<file path="src/rtl/laser_pkg.sv">
// Shared types and constants for the LASER point-stream driver and coverage checker.
package laser_pkg;

  localparam int unsigned COORD_W   = 4;
  localparam int unsigned NUM_PTS   = 40;
  localparam int unsigned RADIUS_SQ = 16;
  localparam int unsigned IDX_W     = 6;
  localparam int unsigned SCORE_W   = 6;
  localparam int unsigned SQ_W      = 2 * COORD_W;
  localparam int unsigned DIST_W    = 2 * COORD_W + 1;

  typedef enum logic [2:0] {
    StIdle,
    StPrst,
    StGap,
    StSend,
    StWait,
    StScore,
    StReport
  } state_e;

  typedef struct packed {
    logic [COORD_W-1:0] x;
    logic [COORD_W-1:0] y;
  } point_t;

  function automatic logic [COORD_W-1:0] abs_diff(input logic [COORD_W-1:0] a,
                                                  input logic [COORD_W-1:0] b);
    return (a > b) ? (a - b) : (b - a);
  endfunction

  // Squared Euclidean distance; the sum of two squares needs one extra bit (max 450).
  function automatic logic [DIST_W-1:0] dist_sq(input point_t p, input point_t c);
    logic [COORD_W-1:0] dx;
    logic [COORD_W-1:0] dy;
    logic [SQ_W-1:0]    sx;
    logic [SQ_W-1:0]    sy;
    dx = abs_diff(p.x, c.x);
    dy = abs_diff(p.y, c.y);
    sx = SQ_W'(dx) * SQ_W'(dx);
    sy = SQ_W'(dy) * SQ_W'(dy);
    return {1'b0, sx} + {1'b0, sy};
  endfunction

endpackage

</file>
<file path="src/rtl/laser_cover_chk.sv">
// Combinational check: is a point within the squared radius of either of two centres.
module laser_cover_chk
  import laser_pkg::*;
(
  input  point_t pt,
  input  point_t c1,
  input  point_t c2,
  output logic   covered
);

  logic [DIST_W-1:0] d1;
  logic [DIST_W-1:0] d2;

  always_comb begin
    d1      = dist_sq(pt, c1);
    d2      = dist_sq(pt, c2);
    covered = (d1 <= DIST_W'(RADIUS_SQ)) || (d2 <= DIST_W'(RADIUS_SQ));
  end

endmodule

</file>
<file path="src/rtl/laser_pattern_driver.sv">
// Streams a host-loaded point bank into the LASER core and scores its answer.
// Define LASER_DRV_TIMEOUT_EN to bound the wait for DONE by TIMEOUT_CYC cycles.
module laser_pattern_driver
  import laser_pkg::*;
#(
  parameter int unsigned TIMEOUT_CYC = 1023
)
(
  input  logic               CLK,
  input  logic               RST,
  input  logic               wr_en,
  input  logic [IDX_W-1:0]   wr_addr,
  input  logic [COORD_W-1:0] wr_x,
  input  logic [COORD_W-1:0] wr_y,
  input  logic               start,
  output logic               busy,
  output logic               dut_rst,
  output logic [COORD_W-1:0] X,
  output logic [COORD_W-1:0] Y,
  input  logic               DONE,
  input  logic [COORD_W-1:0] C1X,
  input  logic [COORD_W-1:0] C1Y,
  input  logic [COORD_W-1:0] C2X,
  input  logic [COORD_W-1:0] C2Y,
  output logic [COORD_W-1:0] res_c1x,
  output logic [COORD_W-1:0] res_c1y,
  output logic [COORD_W-1:0] res_c2x,
  output logic [COORD_W-1:0] res_c2y,
  output logic [SCORE_W-1:0] score,
  output logic               result_valid,
  output logic               timeout
);

  localparam logic [IDX_W-1:0] LastIdx = IDX_W'(NUM_PTS - 1);

  state_e           state_q;
  logic [IDX_W-1:0] idx_q;
  logic [IDX_W-1:0] idx_nxt;
  point_t           bank [NUM_PTS];
  point_t           send_pt;
  point_t           score_pt;
  logic             covered;

  // Bank is deliberately not reset so a pattern survives an aborted run.
  always_ff @(posedge CLK) begin
    if (wr_en && (state_q == StIdle) && (wr_addr < IDX_W'(NUM_PTS))) begin
      bank[wr_addr] <= '{x: wr_x, y: wr_y};
    end
  end

  always_comb begin
    idx_nxt  = idx_q + 1'b1;
    send_pt  = (state_q == StGap) ? bank[0] : bank[idx_nxt];
    score_pt = bank[idx_q];
  end

  laser_cover_chk u_cover_chk (
    .pt      (score_pt),
    .c1      ('{x: res_c1x, y: res_c1y}),
    .c2      ('{x: res_c2x, y: res_c2y}),
    .covered (covered)
  );

  assign busy = (state_q != StIdle);

`ifdef LASER_DRV_TIMEOUT_EN
  localparam int unsigned CNT_W = (TIMEOUT_CYC > 1) ? $clog2(TIMEOUT_CYC) : 1;
  logic [CNT_W-1:0] wait_cnt_q;
  logic             timeout_q;
  assign timeout = timeout_q;
`else
  assign timeout = 1'b0;
`endif

  always_ff @(posedge CLK) begin
    if (RST) begin
      state_q      <= StIdle;
      idx_q        <= '0;
      dut_rst      <= 1'b0;
      X            <= '0;
      Y            <= '0;
      res_c1x      <= '0;
      res_c1y      <= '0;
      res_c2x      <= '0;
      res_c2y      <= '0;
      score        <= '0;
      result_valid <= 1'b0;
`ifdef LASER_DRV_TIMEOUT_EN
      wait_cnt_q   <= '0;
      timeout_q    <= 1'b0;
`endif
    end else begin
      dut_rst      <= 1'b0;
      result_valid <= 1'b0;
      unique case (state_q)
        StIdle: begin
          if (start) begin
            state_q <= StPrst;
            dut_rst <= 1'b1;
`ifdef LASER_DRV_TIMEOUT_EN
            timeout_q <= 1'b0;
`endif
          end
        end
        StPrst: state_q <= StGap;
        StGap: begin
          state_q <= StSend;
          idx_q   <= '0;
          {X, Y}  <= send_pt;
        end
        StSend: begin
          if (idx_q == LastIdx) begin
            state_q <= StWait;
            X       <= '0;
            Y       <= '0;
`ifdef LASER_DRV_TIMEOUT_EN
            wait_cnt_q <= '0;
`endif
          end else begin
            idx_q  <= idx_nxt;
            {X, Y} <= send_pt;
          end
        end
        StWait: begin
          // DONE is checked first so it wins over a same-edge expiry.
          if (DONE) begin
            state_q <= StScore;
            idx_q   <= '0;
            score   <= '0;
            res_c1x <= C1X;
            res_c1y <= C1Y;
            res_c2x <= C2X;
            res_c2y <= C2Y;
          end
`ifdef LASER_DRV_TIMEOUT_EN
          else if (wait_cnt_q == CNT_W'(TIMEOUT_CYC - 1)) begin
            state_q      <= StReport;
            result_valid <= 1'b1;
            timeout_q    <= 1'b1;
            score        <= '0;
            res_c1x      <= '0;
            res_c1y      <= '0;
            res_c2x      <= '0;
            res_c2y      <= '0;
          end else begin
            wait_cnt_q <= wait_cnt_q + 1'b1;
          end
`endif
        end
        StScore: begin
          score <= score + SCORE_W'(covered);
          if (idx_q == LastIdx) begin
            state_q      <= StReport;
            result_valid <= 1'b1;
          end else begin
            idx_q <= idx_nxt;
          end
        end
        StReport: state_q <= StIdle;
        default:  state_q <= StIdle;
      endcase
    end
  end

endmodule

</file>
<file path="config.mk">
export PLATFORM = ihp-sg13g2
export DESIGN_NAME = laser_pattern_driver
export DESIGN_NICKNAME = d
export VERILOG_FILES = /design/src/rtl/laser_pkg.sv /design/src/rtl/laser_cover_chk.sv /design/src/rtl/laser_pattern_driver.sv
export SDC_FILE = /design/constraint.sdc
export NUM_CORES = 1
export LEC_CHECK = 0
export BUFFER_PORTS_ARGS = -buffer_cell sg13g2_buf_2
export CAP_MARGIN = 20
export CORE_ASPECT_RATIO = 0.9
export CORE_MARGIN = 20
export CORE_UTILIZATION = 50
export CTS_BUF_LIST = sg13g2_buf_4 sg13g2_buf_8
export DETAILED_ROUTE_END_ITERATION = 10
export HOLD_SLACK_MARGIN = 0.1
export PLACE_DENSITY = 0.7
export SLEW_MARGIN = 20
export SYNTH_ARGS = -nofsm -noshare
export SYNTH_HDL_FRONTEND = slang
export SYNTH_SLANG_ARGS = --single-unit
</file>
<file path="constraint.sdc">
create_clock -name CLK -period 3.55 [get_ports CLK]
set_input_delay 0.355 -clock CLK [delete_from_list [all_inputs] [get_ports CLK]]
set_output_delay 0.355 -clock CLK [all_outputs]
set_load 0.05 [all_outputs]
</file>
# [Word-level counts from Yosys, hierarchy flattened]
# Memory sizes are Yosys's and may differ from the RTL's. A register that Yosys moved wholly into a read port is not among the register bits.
# Index checks and enable logic that the tools add are counted.
[op_classes] muxes=24 n_reduce_logical=15 order_cmp=7 bitwise_logic=2 n_mul=4 add_sub_neg=12 eq_ne=11
[op_table] operator="$mul 4x4->8" n=4
[op_table] operator="$sub 4x4->4" n=8
[op_table] operator="$mux 4" n=6
[op_table] operator="$mux 6" n=4
[op_table] operator="$add 8x8->9" n=2
[op_table] operator="$le 9x5->1 const B" n=2
[op_table] operator="$pmux 3 s6" n=1
[op_table] operator="$pmux 6 s3" n=1
[op_table] operator="$gt 4x4->1" n=4
[op_table] operator="$pmux 4 s2" n=2
[op_table] operator="$mux 3" n=4
[op_table] operator="$pmux 6 s2" n=1
[op_table] operator="$ne 2x2->1 const B" n=5
[op_table] operator="$mux 8" n=1
[op_table] operator="$add 6x1->6" n=1
[op_table] operator="$add 6x1->6 const B" n=1
[op_table] operator="$eq 3x2->1 const B" n=2
[op_table] operator="$eq 3x3->1 const B" n=2
[op_table] operator="$eq 6x6->1 const B" n=1
[op_table] operator="$lt 6x6->1 const B" n=1
[op_table] operator="$reduce_bool 3->1" n=2
[op_table] operator="$reduce_or 2->1" n=3
[op_table] operator="$mux 1" n=4
[op_table] operator="$reduce_and 2->1" n=2
[op_table] operator="other kinds (8)" n=11
[word_totals] mem_bits_rw=320 mem_count=1 word_cells=87 regBits=41
[memory_table] name="bank" words=40 width=8 rd=3 rd_ports_with_merged_regs=1 write_ports=1 line="laser_pattern_driver.sv:39" source="point_t bank [NUM_PTS];"

# [Depth between registers and ports, before layout]
[depth] depth_word=8 depth_mapped=32 ltp_nobuf=20

# [By module]
# From an unflattened synthesis, not the netlist that was laid out.
[unflattened] cells_unflattened=2123 area_unflattened_um2=41463.6
[by_module_without_submodules] module="laser_pattern_driver" area_each_um2=36402.0 cells_each=1592 n_inst=1 seq_area_each_um2=17978.9
[by_module_without_submodules] module="laser_cover_chk" area_each_um2=5061.5 cells_each=531 n_inst=1 seq_area_each_um2=0.0

# [Worst setup path after synthesis]
# OpenSTA, ideal clock, no wires.
[synth_path] path_type="register to register" start="register (tool-made name)" end="register score[0]" path_buffers=11 synth_period_minus_slack_ns=3.357 path_stages_with_launch=32 path_slack_ns=0.193 t_required_ns=3.431 arrival_ns=3.239 setup_ns=0.119 path_cell_list="dfrbpq_1 > buf_16 > buf_16 > mux4_1 > a22oi_1 > a21oi_2 > or4_1 > buf_4 > a221oi_1 > buf_1 > and2_1 > a22oi_1 > nand4_1 > buf_2 > and3_1 > buf_1 > nor2_1 > o21ai_1 > buf_4 > and3_1 > buf_2 > or3_1 > buf_4 > and2_1 > buf_4 > a22oi_1 > a221oi_1 > nand4_1 > o21ai_1 > buf_8 > o21ai_1 > a21o_1"
[synth_rtl] element="to (signal assigned)" line="laser_pattern_driver.sv:151" source="score <= score + SCORE_W'(covered);"
[synth_rtl] element="to (decl)" line="laser_pattern_driver.sv:29" source="output logic [SCORE_W-1:0] score,"

==> run_results.csv <==
group,metric,value,unit
worst_setup_path,path_max_fanout,8,
drt,wl_per_cell,33.47,um
pwr,total_power,10.27,mW
worst_setup_path,end_kind,"flop",
final_layout,area_growth,15.64,%
drt,drt_iter0_drc,1512,
placement,portBuffers,67,
logic_synthesis,yosys.area.top_type,"dfrbpq_1",
logic_synthesis,yosysUniqueCellTypes,41,
pwr,p_per_area,204.4,nW/um^2
job,drv_cap,0,
global_routing,grt_pass1_wl,147200,um
clock_tree,postCtsHoldBufs,0,
sta,drv_fanout,0,
drt,vias,19482,
placement,dp_cells,2855,
clock_tree,cts-root-buf,"buf_8",
worst_setup_path,critPathKind,"reg2reg",
sta,min_period,3.833,ns
sta,relSlewSlack,0.6790,
worst_setup_path,critPathBufInv,9,
logic_synthesis,yosysSeqAreaShare,0.4137,
logic_synthesis,ys_top_cells_by_area,"dfrbpq_1 41%, mux2_1 17%, mux4_1 13%",
worst_setup_path,crit_top_cell,"o21ai_1",
final_layout,fillCellCount,4398,
sta,rsz0062_at_grt,"true",
die,tap_cells,0,
worst_hold_path,worst_hold_path_type,"in2reg",
worst_setup_path,required,3.77,ns
placement,dp_slack,-0.5133,ns
global_routing,overflow,0,
sta,drv_slew,0,
die,coreArea,85700,um^2
logic_synthesis,syn_inst,2197,
die,std_cell_rows,73,
sta,max_freq,260.9,MHz
final_layout,final_cells,2976,
worst_setup_path,crit_family,"compound AO/OA/AOI/OAI gates",
global_routing,grt_start_max_net_pins,9,
die,ios,69,
outcome,violations,"setup timing",
placement,dpl-instance-area,47960,um^2
drt,vias_per_cell,6.546,
logic_synthesis,syn-mean-instance-area,19.78,um^2
sta,clock_skew,0.02351,ns
final_layout,top_register,"bank",
die,fp.dieW,350.8,um
outcome,status,"finished, violations left",
sta,setup-violations-final,6,
drt,drtAntennaViolNets,0,
logic_synthesis,synthesis.area,43460,um^2
worst_setup_path,slowest_stage,"or4_1",
clock_tree,h-tree-depth,3,
final_layout,final_nets,3010,
logic_synthesis,ys_top_cells_by_count,"410 x mux2_1, 367 x dfrbpq_1, 176 x buf_1, 148 x nor2_1, 146 x mux4_1",
global_routing,grt_pass1_vias,19328,
clock_tree,clk_pin_slew_worst_paths,0.03,ns
sta,worstMarginPinSlew,0.8048,ns
drt,routed_wl,99620,um
final_layout,final_util,0.5865,
global_routing,antenna_found_initial,0,
final_layout,layout-drive-gt1-share,0.1156,
die,die_area,112100,um^2
final_layout,diodes,0,
logic_synthesis,yosysMostFrequentCell,"mux2_1",
sta,tns,-1.613,ns
clock_tree,cts_tree,"done",
worst_setup_path,slowest_delay,0.31,ns
final_layout,largestRegisters,"bank x320, idx_q x6, score x6",
worst_setup_path,cp_data_arrival_time,4.05,ns
sta,whs,0.1933,ns
pwr,ir_worst_vdd,3.590,mV
final_layout,largest_reg_flops,320,
die,die_h,319.7,um
clock_tree,clk_latency,0.33,ns
logic_synthesis,synthFlopType,"dfrbpq_1",
placement,dp_hpwl,77980,um
sta,timing.final.ws_setup,-0.2826,ns
final_layout,final_area,50260,um^2
drt,firstDrtPassIters,5,
clock_tree,cts_buffers,55,
global_routing,grt_usage,0.1128,
placement,place_congestion,0.5386,
clock_tree,clock_sinks,367,
sta,post-route-period-util,1.080,
logic_synthesis,synth_warnings,1,
drt,drc,0,
clock_tree,clk_path_buf_depth,3,
pwr,power_leakage,2503,nW
sta,finalHoldViolations,0,
logic_synthesis,synth_top_cell_area_share,0.4137,
worst_setup_path,startpoint_type,"flop",
die,start_util,0.5072,
logic_synthesis,ys_ff_latch,367,
-- worst reg2reg max path: cells and delay by family, from the launching register on --
kind | cells | stage delay [ns]
simple gates | 7 | 1.12
buf+inv | 9 | 0.93
compound gates | 11 | 1.20
mux | 1 | 0.29
flops | 1 | 0.20
-- what timing repair did --
item,in CTS,in global routing
endpoints found under the setup margin,6,6
gates resized for setup,43,51
pin swaps,31,73
setup buffers,26,38
-- area by class of cell --
class / count / area (um^2) / share of cell area
repair buffers: 639 / 5748 / 0.1144
multi-input cells: 1494 / 22220 / 0.4422
inverters: 50 / 281.2 / 0.005595
flip-flops and latches: 367 / 17990 / 0.3579
clock inverters: 1 / 5.443 / 0.0001083
clock buffers: 57 / 1344 / 0.02675
tie cells: 368 / 2671 / 0.05314
-- routing by layer --
metal   global-route usage  vias up  routed length (um)
Metal1                   -     9574                   -
Metal2              0.2744     9068               50010
Metal3              0.1827      819               43520
Metal4            0.002889       21                5895
Metal5                   0        -                 189
-- cells in the final DEF (no fill, tap or decap), drive strengths merged, types with 37 or more instances in the layout --
master,count
dfrbpq,367
buf,696
nand2,139
mux2,410
mux4,146
a22oi,44
nor3,52
a21oi,101
tiehi,367
inv,51
and2,37
nand3,65
nor2,154
o21ai,97
-- path summary, 6_finish.rpt --
kind,from,to,slack (ns),cells past startpoint
setup / recovery,flop,score[0],-0.28,28
hold reg to reg,X[2],X[2],0.32,2
setup reg to reg,flop,score[0],-0.28,28
hold / removal,C1Y[3],res_c1y[3],0.19,3
-- power by group --
| group | switching (mW) | internal (mW) | total, mW |
|---|---|---|---|
| sequential | 0.218 | 6.14 | 6.36 |
| clock | 1.07 | 1.18 | 2.25 |
| combinational | 0.820 | 0.841 | 1.66 |
-- cells by family (layout without fill, tap and decap cells) --
family | Yosys count | in the layout | share of synthesized area
DFF | 367 | 367 | 0.4137
AOI/OAI and AO/OA | 298 | 298 | 0.07147
buffers and inverters | 334 | 747 | 0.07903
and+or+nand+nor | 618 | 618 | 0.1290
muxes | 556 | 556 | 0.2992
other | 2 | 368 | 0.0003340
xor gates and xnor gates | 22 | 22 | 0.007347
Note: power is estimated with default switching activity, not from simulation.
